`src/rtl/gates_pkg.sv`:
```
// Shared definitions for the basic-gates library.
// Truth-table combination indices are formed as {operand A bit, operand B bit}.
package gates_pkg;

    localparam int C00 = 0;
    localparam int C01 = 1;
    localparam int C10 = 2;
    localparam int C11 = 3;
    localparam int NUM_COMBOS = 4;

    typedef logic [1:0] combo_t;

    function automatic combo_t combo_of(input logic a, input logic b);
        return {a, b};
    endfunction

endpackage

```
`src/rtl/nor_cov_mon.sv`:
```
// Sticky truth-table coverage monitor with one saturating counter per input combination.
// Updates one cycle after a qualified sample; never stalls, counters pin at all-ones.
module nor_cov_mon
    import gates_pkg::*;
#(
    parameter int CNT_W = 8
) (
    input  logic             clk,
    input  logic             rst_n,
    input  logic             smp_vld,
    input  logic             a,
    input  logic             b,
    output logic [3:0]       seen,
    output logic [CNT_W-1:0] cnt_00,
    output logic [CNT_W-1:0] cnt_01,
    output logic [CNT_W-1:0] cnt_10,
    output logic [CNT_W-1:0] cnt_11,
    output logic             all_seen
);

    logic [NUM_COMBOS-1:0]            hit;
    logic [NUM_COMBOS-1:0][CNT_W-1:0] cnt_q;

    // An unknown operand bit matches no case item, so nothing is recorded.
    always_comb begin
        hit = '0;
        if (smp_vld) begin
            case (combo_of(a, b))
                2'b00:   hit[C00] = 1'b1;
                2'b01:   hit[C01] = 1'b1;
                2'b10:   hit[C10] = 1'b1;
                2'b11:   hit[C11] = 1'b1;
                default: hit      = '0;
            endcase
        end
    end

    always_ff @(posedge clk or negedge rst_n) begin
        if (!rst_n) begin
            seen  <= '0;
            cnt_q <= '0;
        end else begin
            seen <= seen | hit;
            for (int k = 0; k < NUM_COMBOS; k++) begin
                if (hit[k] && (cnt_q[k] != '1)) begin
                    cnt_q[k] <= cnt_q[k] + CNT_W'(1);
                end
            end
        end
    end

    assign cnt_00   = cnt_q[C00];
    assign cnt_01   = cnt_q[C01];
    assign cnt_10   = cnt_q[C10];
    assign cnt_11   = cnt_q[C11];
    assign all_seen = &seen;

endmodule

```
`src/rtl/nor_gate.sv`:
```
// WIDTH-bit NOR: combinational Out/red_nor, plus a 1-cycle registered copy with valid strobe.
// No backpressure: out_vld is a single-cycle pulse per valid input; coverage taps bit 0.
module nor_gate
    import gates_pkg::*;
#(
    parameter int WIDTH = 1,
    parameter int CNT_W = 8
) (
    input  logic             clk,
    input  logic             rst_n,
    input  logic [WIDTH-1:0] I0,
    input  logic [WIDTH-1:0] I1,
    input  logic             in_vld,
    output logic [WIDTH-1:0] Out,
    output logic [WIDTH-1:0] Out_q,
    output logic             out_vld,
    output logic             red_nor,
    output logic [3:0]       seen,
    output logic [CNT_W-1:0] cnt_00,
    output logic [CNT_W-1:0] cnt_01,
    output logic [CNT_W-1:0] cnt_10,
    output logic [CNT_W-1:0] cnt_11,
    output logic             all_seen
);

    logic [WIDTH-1:0] nor_dat;

    assign nor_dat = ~(I0 | I1);
    assign Out     = nor_dat;
    assign red_nor = ~|(I0 | I1);

    always_ff @(posedge clk or negedge rst_n) begin
        if (!rst_n) begin
            Out_q   <= '0;
            out_vld <= 1'b0;
        end else begin
            out_vld <= in_vld;
            if (in_vld) begin
                Out_q <= nor_dat;
            end
        end
    end

    nor_cov_mon #(
        .CNT_W (CNT_W)
    ) u_cov (
        .clk      (clk),
        .rst_n    (rst_n),
        .smp_vld  (in_vld),
        .a        (I0[0]),
        .b        (I1[0]),
        .seen     (seen),
        .cnt_00   (cnt_00),
        .cnt_01   (cnt_01),
        .cnt_10   (cnt_10),
        .cnt_11   (cnt_11),
        .all_seen (all_seen)
    );

endmodule

```
`config.mk`:
```
export PLATFORM = asap7
export DESIGN_NAME = nor_gate
export DESIGN_NICKNAME = d
export VERILOG_FILES = /design/src/rtl/gates_pkg.sv /design/src/rtl/nor_cov_mon.sv /design/src/rtl/nor_gate.sv
export SDC_FILE = /design/constraint.sdc
export NUM_CORES = 1
export LEC_CHECK = 0
export ABC_AREA = 1
export BUFFER_PORTS_ARGS = -buffer_cell BUFx4_ASAP7_75t_R
export CORE_UTILIZATION = 60
export CORNER = TC
export CTS_CLUSTER_SIZE = 24
export DETAILED_ROUTE_END_ITERATION = 16
export PLACE_DENSITY = 0.84
export SLEW_MARGIN = 40
export SYNTH_ARGS = -nofsm -noshare
export SYNTH_HDL_FRONTEND = slang
export SYNTH_SLANG_ARGS = --single-unit
```
`constraint.sdc`:
```
# times in ps, capacitances in fF
create_clock -name clk -period 340 [get_ports clk]
set_clock_uncertainty 5 [all_clocks]
set_input_delay 51 -clock clk [delete_from_list [all_inputs] [get_ports clk]]
set_output_delay 51 -clock clk [all_outputs]
set_load 3 [all_outputs]
```
# [Word level (Yosys, flattened, before mapping)]
# Cells that the tools add are included.
[word_totals] ff_bits=38
[classes] add_sub_neg=4 reduce_logical=7 n_bitwise=3 n_eq_ne=7 n_mux=5
[ops] op="$add A8 B1 Y8 const B" count=4
[ops] op="$ne A8 B8 Y1 const B" count=4
[ops] op="$eq A2 B2 Y1 const B" count=2
[ops] op="$logic_and A1 B1 Y1" count=4
[ops] op="$mux W1" count=4
[ops] op="$mux W4" count=1
[ops] op="$or A4 B4 Y4" count=1
[ops] op="$reduce_and A4 Y1" count=1
[ops] op="$eq A2 B1 Y1 const B" count=1
[ops] op="$logic_not A2 Y1" count=1
[ops] op="$logic_not A1 Y1" count=1
[ops] op="$not A1 Y1" count=1
[ops] op="$or A1 B1 Y1" count=1

# [Depth between registers and ports, before layout]
# Gate-level depths: netlist of run 1.
[logic_depth] depth_word=4 mapped_depth=7 mapped_depth_nobuf=6

# [Hierarchy]
# Synthesis of run 1 repeated with hierarchy kept, for this count alone.
[unflattened] hier_cells=232 area_unflattened_um2=33.097
[by_module_without_submodules] module="nor_cov_mon" seq_area_each_um2=13.647 area_each_um2=31.551 n_inst=1 cells_each=219
[by_module_without_submodules] module="nor_gate" seq_area_each_um2=0.758 area_each_um2=1.545 n_inst=1 cells_each=13

# [Least setup slack after synthesis of run 1]
# Ideal clock, no wire load.
[synth_path] kind="reg-to-reg" from="register u_cov.cnt_q (netlist bit u_cov.cnt_11[0])" to="register u_cov.cnt_q (netlist bit u_cov.cnt_11[0])" path_slack_ps=104.9 setup_ps=28.0 required_ps=307.0 path_buffers=0 arrival_time_ps=202.1 path_stages_with_launch=5 synth_period_minus_slack_ps=235.1 path_cell_list="DFFASRHQNx1 > NOR2x2 > NAND2x2 > OAI21x1 > XOR2x1"
[synth_via] elab_chain_cells=2
[synth_lines] element="start: declaration" line_no="nor_cov_mon.sv:22" rtl="logic [NUM_COMBOS-1:0][CNT_W-1:0] cnt_q;"
[synth_lines] element="start signal: indexed assignment" line_no="nor_cov_mon.sv:46" rtl="cnt_q[k] <= cnt_q[k] + CNT_W'(1);"
[synth_lines] element="parallel branches: the longest is 2 deep, another holds $add A8 B1 Y8"
# Parallel ways; which one is timed is not known.
# A chain may end at the register's enable or synchronous reset.

# [Worst setup path in the final report of run 1]
[layout_path] from="register u_cov.cnt_q (netlist bit u_cov.cnt_00[0])" to="register u_cov.cnt_q (netlist bit u_cov.cnt_00[6])"
# Same word-level chain as after synthesis.

==> results of run 1 <==
-- state kept, by name, indices dropped and copies added, names as in the netlist --
signal / cells
u_cov.cnt_10: 8
out_vld: 1
u_cov.seen: 4
u_cov.cnt_11: 8
u_cov.cnt_01: 8
u_cov.cnt_00: 8
Out_q: 1
-- worst register-to-register path, stage delays in order (launching register included) --
cell	delay, ps
DFFASRHQNx1_ASAP7_75t_R	80
NOR2x1_ASAP7_75t_R	38
NAND2x1_ASAP7_75t_R	21
OAI21x1_ASAP7_75t_R	65
NOR2x1_ASAP7_75t_R	31
AOI21x1_ASAP7_75t_R	15
-- cell families after synthesis --
family,count (synthesis),synth area share
buffers and inverters,52,0.08087
AO/OA/AOI/OAI,36,0.1295
AND/OR/NAND/NOR,83,0.2488
XOR/XNOR,21,0.1030
other,1,0.001326
flip-flops,38,0.4366
-- cell usage after synthesis (2+ instances only) --
library cell	number	area share
XOR2x2_ASAP7_75t_R	16	0.078
INVx2_ASAP7_75t_R	4	0.0071
DFFASRHQNx1_ASAP7_75t_R	38	0.44
OA21x2_ASAP7_75t_R	2	0.0062
OAI21x1_ASAP7_75t_R	22	0.078
NOR2x1_ASAP7_75t_R	28	0.074
BUFx6f_ASAP7_75t_R	2	0.0088
NAND3x1_ASAP7_75t_R	8	0.039
AO21x1_ASAP7_75t_R	4	0.011
XOR2x1_ASAP7_75t_R	2	0.011
AND3x1_ASAP7_75t_R	3	0.0080
NAND2x1_ASAP7_75t_R	36	0.095
XNOR2x2_ASAP7_75t_R	3	0.015
INVx1_ASAP7_75t_R	43	0.057
NAND2x2_ASAP7_75t_R	2	0.0088
AOI21x1_ASAP7_75t_R	6	0.021
NOR2x2_ASAP7_75t_R	3	0.013
-- path summary, 6_finish.rpt --
| check | startpoint | to | cells after the start |
|---|---|---|---|
| setup / recovery | u_cov.cnt_00[0] | u_cov.cnt_00[6] | 5 |
| max in group asynchronous | rst_n | u_cov.cnt_01[5] | 1 |
| hold / removal | rst_n | u_cov.cnt_00[2] | 1 |
| min in group clk | in_vld | out_vld | 1 |
| setup reg to reg | u_cov.cnt_00[0] | u_cov.cnt_00[6] | 5 |
| hold reg to reg | u_cov.seen[2] | u_cov.seen[2] | 1 |
-- layer usage --
metal,global-route usage,share of wire,up-vias
M4,0.03214,0.087,28
M3,0.1523,0.50,101
M1,-,-,817
M2,0.1649,0.37,1119
M7,0,0,-
M6,0,0,0
M5,0.03116,0.045,0
-- area by class of cell --
class                      instances  share of cell area
inverter                          48             0.05359
tie                               38             0.04073
tap                               54             0.03859
sequential                        38              0.3530
multi-input combinational        140              0.3891
clock buffer                       7             0.01250
timing repair buffer              45              0.1125
-- per-stage QoR --
stage | cell area, um^2 | util | instances | hold slack, ps | power, uW
6_report | 40.81 | 0.7623 | 370 | -1.924 | 527.3
5_1_grt | 40.81 | 0.7623 | 370 | 0.9311 | 547.5
4_1_cts | 40.81 | 0.7623 | 370 | 2.749 | 530.6
3_5_place_dp | 40.30 | 0.7527 | 363 | 50.91 | 470.8
3_3_place_gp | 40.30 | 0.7527 | 363 | 50.97 | 467.7
2_1_floorplan | 34.61 | - | 268 | 24.84 | 396.4
-- report_power, final --
group / total [uW] / internal [uW] / switching [uW] / leakage, uW
registers: 194 / 155 / 38.8 / 0.00645
clock network: 61.4 / 20.8 / 40.6 / 0.000477
logic: 272 / 132 / 140 / 0.0242
==> flow_results.xml, run 1 <==
<?xml version="1.0" encoding="UTF-8"?>
<metrics>
  <group name="run_status">
    <metric name="status" unit="">finished, violations left</metric>
    <metric name="failed_checks" unit="">hold timing</metric>
  </group>
  <group name="power_and_ir_drop">
    <metric name="static-leakage-power" unit="uW">0.03112</metric>
    <metric name="power_density" unit="nW/um^2">12920</metric>
    <metric name="peakVddDrop" unit="mV">3.119</metric>
  </group>
  <group name="detailed_routing">
    <metric name="dr_total_vias" unit="">2065</metric>
    <metric name="m3_wirelength" unit="um">252</metric>
    <metric name="m2_wl" unit="um">186</metric>
    <metric name="drtIter0Drc" unit="">22</metric>
    <metric name="drtPass1Iterations" unit="">3</metric>
    <metric name="detail_route.wl_per_cell" unit="um">1.368</metric>
    <metric name="drt-vias-per-instance" unit="">5.581</metric>
    <metric name="totalWireLength" unit="um">506</metric>
    <metric name="drc_violations" unit="">0</metric>
    <metric name="detailroute.wirelength.m4" unit="um">44</metric>
    <metric name="detail-route-antenna-nets" unit="">0</metric>
  </group>
  <group name="synthesis">
    <metric name="postSynthAreaPerCell" unit="um^2">0.1428</metric>
    <metric name="synth-seq-area-share" unit="">0.4366</metric>
    <metric name="yosys.cell_types.count" unit="">26</metric>
    <metric name="synth_area" unit="um^2">33.00</metric>
    <metric name="ys_async_rst_share" unit="">1.000</metric>
    <metric name="synthCells" unit="">231</metric>
    <metric name="postSynthRegisterBits" unit="">38</metric>
    <metric name="yosys_warnings" unit="">1</metric>
    <metric name="dominantRegCellSynth" unit="">DFFASRHQNx1_ASAP7_75t_R</metric>
  </group>
  <group name="global_routing">
    <metric name="vias_in_the_first_global_route" unit="">1980</metric>
    <metric name="maximum_number_of_pins_on_one_net_before_global_route_repair" unit="">39</metric>
    <metric name="all_layer_gr_usage" unit="">0.07763</metric>
    <metric name="grt_first_pass_wirelength" unit="um">874</metric>
    <metric name="gr-total-overflow" unit="">0</metric>
  </group>
  <group name="clocking">
    <metric name="cts_hold_buffers" unit="">0</metric>
    <metric name="clock-sinks" unit="">38</metric>
    <metric name="cts.reportedPaths.clkPinSlew" unit="ps">33</metric>
    <metric name="cts-root-to-sink-buffers" unit="">2</metric>
    <metric name="ctsHtreeMaxLevel" unit="">2</metric>
    <metric name="cts-resized-gates" unit="">0</metric>
    <metric name="tritoncts.num_buffers" unit="">5</metric>
    <metric name="clk-insertion-delay-late" unit="ps">52</metric>
    <metric name="count_of_buffers_added_by_post_cts_timing_repair_for_setup" unit="">0</metric>
    <metric name="cts_tree" unit="">done</metric>
    <metric name="clock-root-buffer" unit="">BUFx2_ASAP7_75t_R</metric>
  </group>
  <group name="setup_path">
    <metric name="timing.critical_path.arrival" unit="ps">302</metric>
    <metric name="worstSetupStartpointType" unit="">flip-flop</metric>
    <metric name="cp_slowest_cell" unit="">DFFASRHQNx1_ASAP7_75t_R</metric>
    <metric name="worst-endpoint-required" unit="ps">373</metric>
    <metric name="number_of_buffers_and_inverters_on_the_critical_path" unit="">0</metric>
    <metric name="critical_path.most_common_cell" unit="">NOR2x1_ASAP7_75t_R</metric>
    <metric name="max_stage_delay" unit="ps">80</metric>
    <metric name="critPathKind" unit="">flip-flop to flip-flop</metric>
    <metric name="crit_chain" unit="">NOR2x1 -&gt; NAND2x1 -&gt; OAI21x1 -&gt; NOR2x1 -&gt; AOI21x1</metric>
    <metric name="cpLargestDelayFamily" unit="">simple AND/OR/NAND/NOR gates</metric>
    <metric name="end_kind" unit="">flip-flop</metric>
    <metric name="critPathMaxFanout" unit="">12</metric>
    <metric name="reg2reg_setup_slack" unit="ps">71</metric>
  </group>
  <group name="sta">
    <metric name="finalHoldWorstSlack" unit="ps">-1.924</metric>
    <metric name="fmax" unit="MHz">3716</metric>
    <metric name="drv_slew" unit="">0</metric>
    <metric name="rsz0062_at_grt" unit="">false</metric>
    <metric name="setup_total_negative_slack" unit="ps">0</metric>
    <metric name="max_slew_margin" unit="">0.5942</metric>
    <metric name="layout_setup_ws" unit="ps">70.89</metric>
    <metric name="worst_slew_pin_slew" unit="ps">129.9</metric>
    <metric name="hold_viol_final" unit="">4</metric>
    <metric name="setup_violations" unit="">0</metric>
    <metric name="period_needed" unit="ps">269.1</metric>
    <metric name="min_period_over_period" unit="">0.7915</metric>
  </group>
  <group name="finish">
    <metric name="nNetsFinal" unit="">321</metric>
    <metric name="final_cell_mix" unit="">BUFx4_ASAP7_75t_R, INVx1_ASAP7_75t_R, DFFASRHQNx1_ASAP7_75t_R, TIEHIx1_ASAP7_75t_R, NAND2x1_ASAP7_75t_R</metric>
    <metric name="layout_commonest_cell" unit="">BUFx4_ASAP7_75t_R</metric>
    <metric name="fraction_of_final_layout_cells_with_drive_strength_greater_than_1" unit="">0.2753</metric>
    <metric name="area_delta_synth_final" unit="%">23.68</metric>
    <metric name="num_antenna_cells" unit="">0</metric>
    <metric name="area_occupied_by_multi_input_gates" unit="um^2">15.88</metric>
    <metric name="filler_cell_count" unit="">298</metric>
    <metric name="sequential_cell_area" unit="um^2">14.41</metric>
  </group>
  <group name="worst_hold_path">
    <metric name="worstHoldPathType" unit="">input pin to async pin</metric>
  </group>
  <group name="place">
    <metric name="detailed_place_hpwl" unit="um">399.4</metric>
    <metric name="place_ws" unit="ps">71.91</metric>
    <metric name="globalplace.congestion" unit="">0.5390</metric>
    <metric name="io_buffer_count" unit="">45</metric>
  </group>
  <group name="floorplanning">
    <metric name="dieArea" unit="um^2">88.64</metric>
    <metric name="dieHeight" unit="um">9.415</metric>
    <metric name="die-width" unit="um">9.415</metric>
    <metric name="top_level_ports" unit="">46</metric>
    <metric name="initial_utilization" unit="">0.6163</metric>
    <metric name="placementRows" unit="">27</metric>
    <metric name="placeableCoreArea" unit="um^2">53.54</metric>
  </group>
  <group name="run">
    <metric name="drv.max_cap_violation_count" unit="">0</metric>
  </group>
</metrics>
Power figures use the tool's default switching activity.
==> run 2: changes to the inputs <==
- CORE_UTILIZATION: 60 -> 56
- PLACE_DENSITY: 0.84 -> 0.79
- clock period: 340 -> 258 ps (I/O delays scaled with it)
==> run 2 against run 1 <==
Against the previous run:
- critical path type is now flip-flop to output port
- clock power is 76% higher
- sequential share of layout area is 1.1 points lower
- total power is 41% higher
- critical endpoint is now all_seen
- the run now ends clean
- clock-buffer cell count is 1 higher
- design area is 3.2% higher
- via count is 1.6% higher
- largest cell class unchanged
==> flow_results.xml, run 2 (synthesized netlist as in run 1, its figures left out) <==
<?xml version="1.0" encoding="UTF-8"?>
<metrics>
  <group name="run_status">
    <metric name="status" unit="">finished clean</metric>
  </group>
  <group name="finish">
    <metric name="sequential_cell_area" unit="um^2">14.41</metric>
    <metric name="area_occupied_by_multi_input_gates" unit="um^2">15.88</metric>
    <metric name="final_cell_mix" unit="">BUFx4_ASAP7_75t_R, INVx1_ASAP7_75t_R, DFFASRHQNx1_ASAP7_75t_R, TIEHIx1_ASAP7_75t_R, NAND2x1_ASAP7_75t_R</metric>
    <metric name="nNetsFinal" unit="">332</metric>
    <metric name="filler_cell_count" unit="">324</metric>
    <metric name="fin_util" unit="">0.7315</metric>
    <metric name="fraction_of_final_layout_cells_with_drive_strength_greater_than_1" unit="">0.3018</metric>
    <metric name="num_antenna_cells" unit="">0</metric>
    <metric name="area_delta_synth_final" unit="%">27.62</metric>
    <metric name="layout_commonest_cell" unit="">BUFx4_ASAP7_75t_R</metric>
  </group>
  <group name="sta">
    <metric name="fmax" unit="MHz">4147</metric>
    <metric name="drv_slew" unit="">0</metric>
    <metric name="min_period_over_period" unit="">0.9347</metric>
    <metric name="rsz0062_at_grt" unit="">false</metric>
    <metric name="worst_slew_pin_slew" unit="ps">117.7</metric>
    <metric name="max_slew_margin" unit="">0.6321</metric>
    <metric name="period_needed" unit="ps">241.2</metric>
    <metric name="finalHoldWorstSlack" unit="ps">8.316</metric>
    <metric name="hold_viol_final" unit="">0</metric>
    <metric name="setup_violations" unit="">0</metric>
    <metric name="setup_total_negative_slack" unit="ps">0</metric>
  </group>
  <group name="global_routing">
    <metric name="all_layer_gr_usage" unit="">0.07326</metric>
    <metric name="vias_in_the_first_global_route" unit="">2061</metric>
    <metric name="maximum_number_of_pins_on_one_net_before_global_route_repair" unit="">39</metric>
    <metric name="grt_first_pass_wirelength" unit="um">870</metric>
    <metric name="gr-total-overflow" unit="">0</metric>
  </group>
  <group name="floorplanning">
    <metric name="initial_utilization" unit="">0.5732</metric>
    <metric name="dieHeight" unit="um">9.675</metric>
    <metric name="placementRows" unit="">28</metric>
    <metric name="die-width" unit="um">9.675</metric>
    <metric name="top_level_ports" unit="">46</metric>
    <metric name="placeableCoreArea" unit="um^2">57.56</metric>
    <metric name="dieArea" unit="um^2">93.61</metric>
  </group>
  <group name="clocking">
    <metric name="cts-root-to-sink-buffers" unit="">2</metric>
    <metric name="ctsHtreeMaxLevel" unit="">2</metric>
    <metric name="cts-resized-gates" unit="">0</metric>
    <metric name="count_of_buffers_added_by_post_cts_timing_repair_for_setup" unit="">0</metric>
    <metric name="clk-insertion-delay-late" unit="ps">52</metric>
    <metric name="tritoncts.num_buffers" unit="">5</metric>
    <metric name="cts.reportedPaths.clkPinSlew" unit="ps">35</metric>
    <metric name="cts_tree" unit="">done</metric>
    <metric name="clock-root-buffer" unit="">BUFx2_ASAP7_75t_R</metric>
    <metric name="clock-sinks" unit="">38</metric>
  </group>
  <group name="setup_path">
    <metric name="cpLargestDelayFamily" unit="">flip-flops</metric>
    <metric name="critPathKind" unit="">flip-flop to output port</metric>
    <metric name="critPathMaxFanout" unit="">2</metric>
    <metric name="end_kind" unit="">output port</metric>
    <metric name="worst-endpoint-required" unit="ps">214</metric>
    <metric name="number_of_buffers_and_inverters_on_the_critical_path" unit="">2</metric>
    <metric name="cp_slowest_cell" unit="">DFFASRHQNx1_ASAP7_75t_R</metric>
    <metric name="reg2reg_setup_slack" unit="ps">18</metric>
    <metric name="crit_chain" unit="">INVx1 -&gt; AND4x1 -&gt; BUFx4</metric>
    <metric name="worstSetupStartpointType" unit="">flip-flop</metric>
    <metric name="max_stage_delay" unit="ps">71</metric>
    <metric name="timing.critical_path.arrival" unit="ps">197</metric>
  </group>
  <group name="power_and_ir_drop">
    <metric name="power_density" unit="nW/um^2">17610</metric>
    <metric name="totalPowerFinal" unit="uW">741.5</metric>
    <metric name="peakVddDrop" unit="mV">3.986</metric>
    <metric name="static-leakage-power" unit="uW">0.03302</metric>
  </group>
  <group name="detailed_routing">
    <metric name="totalWireLength" unit="um">504</metric>
    <metric name="drt-vias-per-instance" unit="">5.466</metric>
    <metric name="drc_violations" unit="">0</metric>
    <metric name="dr_total_vias" unit="">2099</metric>
    <metric name="drtPass1Iterations" unit="">2</metric>
    <metric name="detail_route.wl_per_cell" unit="um">1.313</metric>
    <metric name="detail-route-antenna-nets" unit="">0</metric>
    <metric name="drtIter0Drc" unit="">25</metric>
  </group>
  <group name="place">
    <metric name="io_buffer_count" unit="">45</metric>
    <metric name="globalplace.congestion" unit="">0.5430</metric>
    <metric name="detailed_place_hpwl" unit="um">398.2</metric>
  </group>
  <group name="run">
    <metric name="drv.max_cap_violation_count" unit="">0</metric>
  </group>
  <group name="worst_hold_path">
    <metric name="worstHoldPathType" unit="">input pin to async pin</metric>
  </group>
</metrics>
## run 2: final cells by class
cell class / count / share of cell area
Multi-Input combinational cell: 140 / 0.3771
Sequential cell: 38 / 0.3421
Timing Repair Buffer: 56 / 0.1312
Inverter: 48 / 0.05194
Tie cell: 38 / 0.03947
Tap cell: 56 / 0.03878
Clock buffer: 8 / 0.01939
## run 2: where the power goes
part           internal, uW  switching (uW)  leakage (uW)
logic                   189             194        0.0256
registers               204            46.8       0.00645
clock network          52.7            55.6      0.000955
## run 2: worst paths after layout
kind                                 start               to  cells past startpoint
min                                  rst_n  u_cov.cnt_00[7]                      2
min reg2reg                  u_cov.seen[3]    u_cov.seen[3]                      1
min in group clk                    in_vld          out_vld                      2
max in group asynchronous            rst_n  u_cov.cnt_00[0]                      2
max                          u_cov.seen[2]         all_seen                      3
max reg2reg                u_cov.cnt_01[0]  u_cov.cnt_01[0]                      4
## run 2: repair_timing
item / in CTS / in global routing
hold endpoints to repair: 39 / 0
endpoints found under the setup margin: 0 / 0
hold buffers: 2 / 0
## run 2: routing by layer
| layer | track usage | up-vias | routed length, um |
|---|---|---|---|
| M1 | - | 840 | - |
| M2 | 0.1519 | 1132 | 179 |
| M3 | 0.1483 | 99 | 250 |
| M4 | 0.02973 | 28 | 47 |
| M5 | 0.02912 | 0 | 27 |
| M6 | 0 | 0 | 0 |
| M7 | 0 | - | 0 |
## run 2: stage by stage
stage,setup slack (ps),cells,instance area (um^2)
floorplan,22.91,268,34.61
global placement,23.36,374,41.14
detailed placement,20.97,374,41.14
CTS,15.74,384,42.11
global route,9.089,384,42.11
finish,16.84,384,42.11
==> run 3: changes to the inputs <==
- SETUP_SLACK_MARGIN: default -> 50.0
==> run 3 against run 2 <==
Against the previous run:
- critical path depth unchanged
- largest cell class unchanged
- highest routed layer unchanged
- maximum frequency down 1.6%
- register-to-register slack better by 9 ps
- clock power up 6%
==> flow_results.xml, run 3 (synthesized netlist as in run 1, its figures left out) <==
<?xml version="1.0" encoding="UTF-8"?>
<metrics>
  <group name="setup_path">
    <metric name="worstSetupStartpointType" unit="">flip-flop</metric>
    <metric name="critPathMaxFanout" unit="">2</metric>
    <metric name="worst-endpoint-required" unit="ps">214</metric>
    <metric name="end_kind" unit="">output port</metric>
    <metric name="timing.critical_path.arrival" unit="ps">201</metric>
    <metric name="reg2reg_setup_slack" unit="ps">26</metric>
    <metric name="critPathKind" unit="">flip-flop to output port</metric>
  </group>
  <group name="sta">
    <metric name="finalHoldWorstSlack" unit="ps">1.251</metric>
    <metric name="setup_total_negative_slack" unit="ps">0</metric>
    <metric name="fmax" unit="MHz">4081</metric>
    <metric name="hold_viol_final" unit="">0</metric>
    <metric name="drv_slew" unit="">0</metric>
    <metric name="rsz0062_at_grt" unit="">true</metric>
    <metric name="worst_slew_pin_slew" unit="ps">101.7</metric>
    <metric name="period_needed" unit="ps">245.1</metric>
    <metric name="min_period_over_period" unit="">0.9498</metric>
    <metric name="max_slew_margin" unit="">0.6822</metric>
    <metric name="setup_violations" unit="">0</metric>
  </group>
  <group name="place">
    <metric name="detailed_place.area" unit="um^2">41.98</metric>
    <metric name="detailed_place_hpwl" unit="um">417.3</metric>
    <metric name="io_buffer_count" unit="">45</metric>
    <metric name="globalplace.congestion" unit="">0.5457</metric>
  </group>
  <group name="worst_hold_path">
    <metric name="worstHoldPathType" unit="">input pin to async pin</metric>
  </group>
  <group name="floorplanning">
    <metric name="initial_utilization" unit="">0.5732</metric>
    <metric name="top_level_ports" unit="">46</metric>
    <metric name="placeableCoreArea" unit="um^2">57.56</metric>
    <metric name="die-width" unit="um">9.675</metric>
    <metric name="dieArea" unit="um^2">93.61</metric>
    <metric name="placementRows" unit="">28</metric>
    <metric name="dieHeight" unit="um">9.675</metric>
  </group>
  <group name="finish">
    <metric name="layout_commonest_cell" unit="">BUFx3_ASAP7_75t_R</metric>
    <metric name="final_cell_mix" unit="">BUFx3_ASAP7_75t_R, BUFx6f_ASAP7_75t_R, DFFASRHQNx1_ASAP7_75t_R, TIEHIx1_ASAP7_75t_R, INVx2_ASAP7_75t_R</metric>
    <metric name="area_delta_synth_final" unit="%">65.18</metric>
    <metric name="nNetsFinal" unit="">430</metric>
    <metric name="filler_cell_count" unit="">142</metric>
    <metric name="fraction_of_final_layout_cells_with_drive_strength_greater_than_1" unit="">0.5845</metric>
    <metric name="fin_area" unit="um^2">54.50</metric>
    <metric name="num_antenna_cells" unit="">0</metric>
  </group>
  <group name="global_routing">
    <metric name="vias_in_the_first_global_route" unit="">2660</metric>
    <metric name="gr-total-overflow" unit="">0</metric>
    <metric name="all_layer_gr_usage" unit="">0.1061</metric>
    <metric name="maximum_number_of_pins_on_one_net_before_global_route_repair" unit="">39</metric>
    <metric name="grt_first_pass_wirelength" unit="um">1215</metric>
  </group>
  <group name="clocking">
    <metric name="cts-root-to-sink-buffers" unit="">2</metric>
    <metric name="clock-root-buffer" unit="">BUFx2_ASAP7_75t_R</metric>
    <metric name="cts_tree" unit="">done</metric>
    <metric name="tritoncts.num_buffers" unit="">5</metric>
    <metric name="clock-sinks" unit="">38</metric>
    <metric name="clk-insertion-delay-late" unit="ps">57</metric>
    <metric name="ctsHtreeMaxLevel" unit="">2</metric>
    <metric name="cts.reportedPaths.clkPinSlew" unit="ps">37</metric>
  </group>
  <group name="detailed_routing">
    <metric name="detail-route-antenna-nets" unit="">0</metric>
    <metric name="drc_violations" unit="">0</metric>
    <metric name="drtIter0Drc" unit="">77</metric>
    <metric name="dr_total_vias" unit="">2915</metric>
    <metric name="totalWireLength" unit="um">978</metric>
    <metric name="detail_route.wl_per_cell" unit="um">2.029</metric>
    <metric name="drtPass1Iterations" unit="">4</metric>
    <metric name="drt-vias-per-instance" unit="">6.048</metric>
  </group>
  <group name="power_and_ir_drop">
    <metric name="peakVddDrop" unit="mV">4.838</metric>
    <metric name="static-leakage-power" unit="uW">0.05781</metric>
    <metric name="power_density" unit="nW/um^2">18610</metric>
  </group>
  <group name="run_status">
    <metric name="status" unit="">finished clean</metric>
  </group>
  <group name="run">
    <metric name="drv.max_cap_violation_count" unit="">0</metric>
  </group>
</metrics>
## run 3: path summary, 6_finish.rpt
kind                                      start         endpoint  cells after the start
worst max-delay path              u_cov.seen[3]         all_seen                      3
worst min-delay path                      rst_n  u_cov.cnt_00[4]                      2
worst max register to register  u_cov.cnt_00[2]  u_cov.cnt_00[0]                      5
worst min register to register    u_cov.seen[1]    u_cov.seen[1]                      2
max in group asynchronous                 rst_n  u_cov.cnt_11[0]                      2
min in group clk                         in_vld          out_vld                      2
## run 3: layer usage
layer	track usage	vias to the layer above	wire length [um]
M7	0	-	0
M6	0	0	0
M5	0.03805	0	38
M4	0.02838	41	108
M3	0.2352	255	551
M2	0.2123	1583	280
M1	-	1036	-
## run 3: layout make-up
class	instances	area (um^2)	share of cell area
multi-input combinational	140	17.44	0.3200
timing repair buffer	154	15.97	0.2929
sequential	38	14.41	0.2643
inverter	48	2.581	0.04735
tie	38	1.662	0.03050
tap	56	1.633	0.02996
clock buffer	8	0.8165	0.01498
## run 3: critical path: stages, from the launching register on
cell and delay [ps]:
DFFASRHQNx1_ASAP7_75t_R 70, INVx1_ASAP7_75t_R 20, AND4x1_ASAP7_75t_R 35, BUFx6f_ASAP7_75t_R 20
## run 3: what timing repair did
| item | CTS | global route |
|---|---|---|
| hold buffers | 2 | 0 |
| pin swaps | 24 | 24 |
| setup endpoints to repair | 61 | 67 |
| cloned | 1 | 0 |
| resized for setup | 86 | 35 |
| hold endpoints to repair | 39 | 0 |
| setup buffers | 75 | 20 |
## run 3: power breakdown
part	internal [uW]	switching (uW)	leakage, uW	total (uW)
sequential	204	45.6	0.00645	249
clock	52.5	61.0	0.000955	114
combinational	354	297	0.0504	652
total	611	404	0.0578	1010
## run 3: per-stage QoR
stage / instances / total power (uW) / setup WS, ps / util
2_1_floorplan: 268 / 535.7 / 24.51 / -
3_3_place_gp: 376 / 649.4 / 26.44 / 0.7292
3_5_place_dp: 376 / 654.3 / 22.59 / 0.7292
4_1_cts: 462 / 936.9 / 21.14 / 0.8977
5_1_grt: 482 / 1040 / 7.857 / 0.9468
6_report: 482 / 1015 / 12.95 / 0.9468
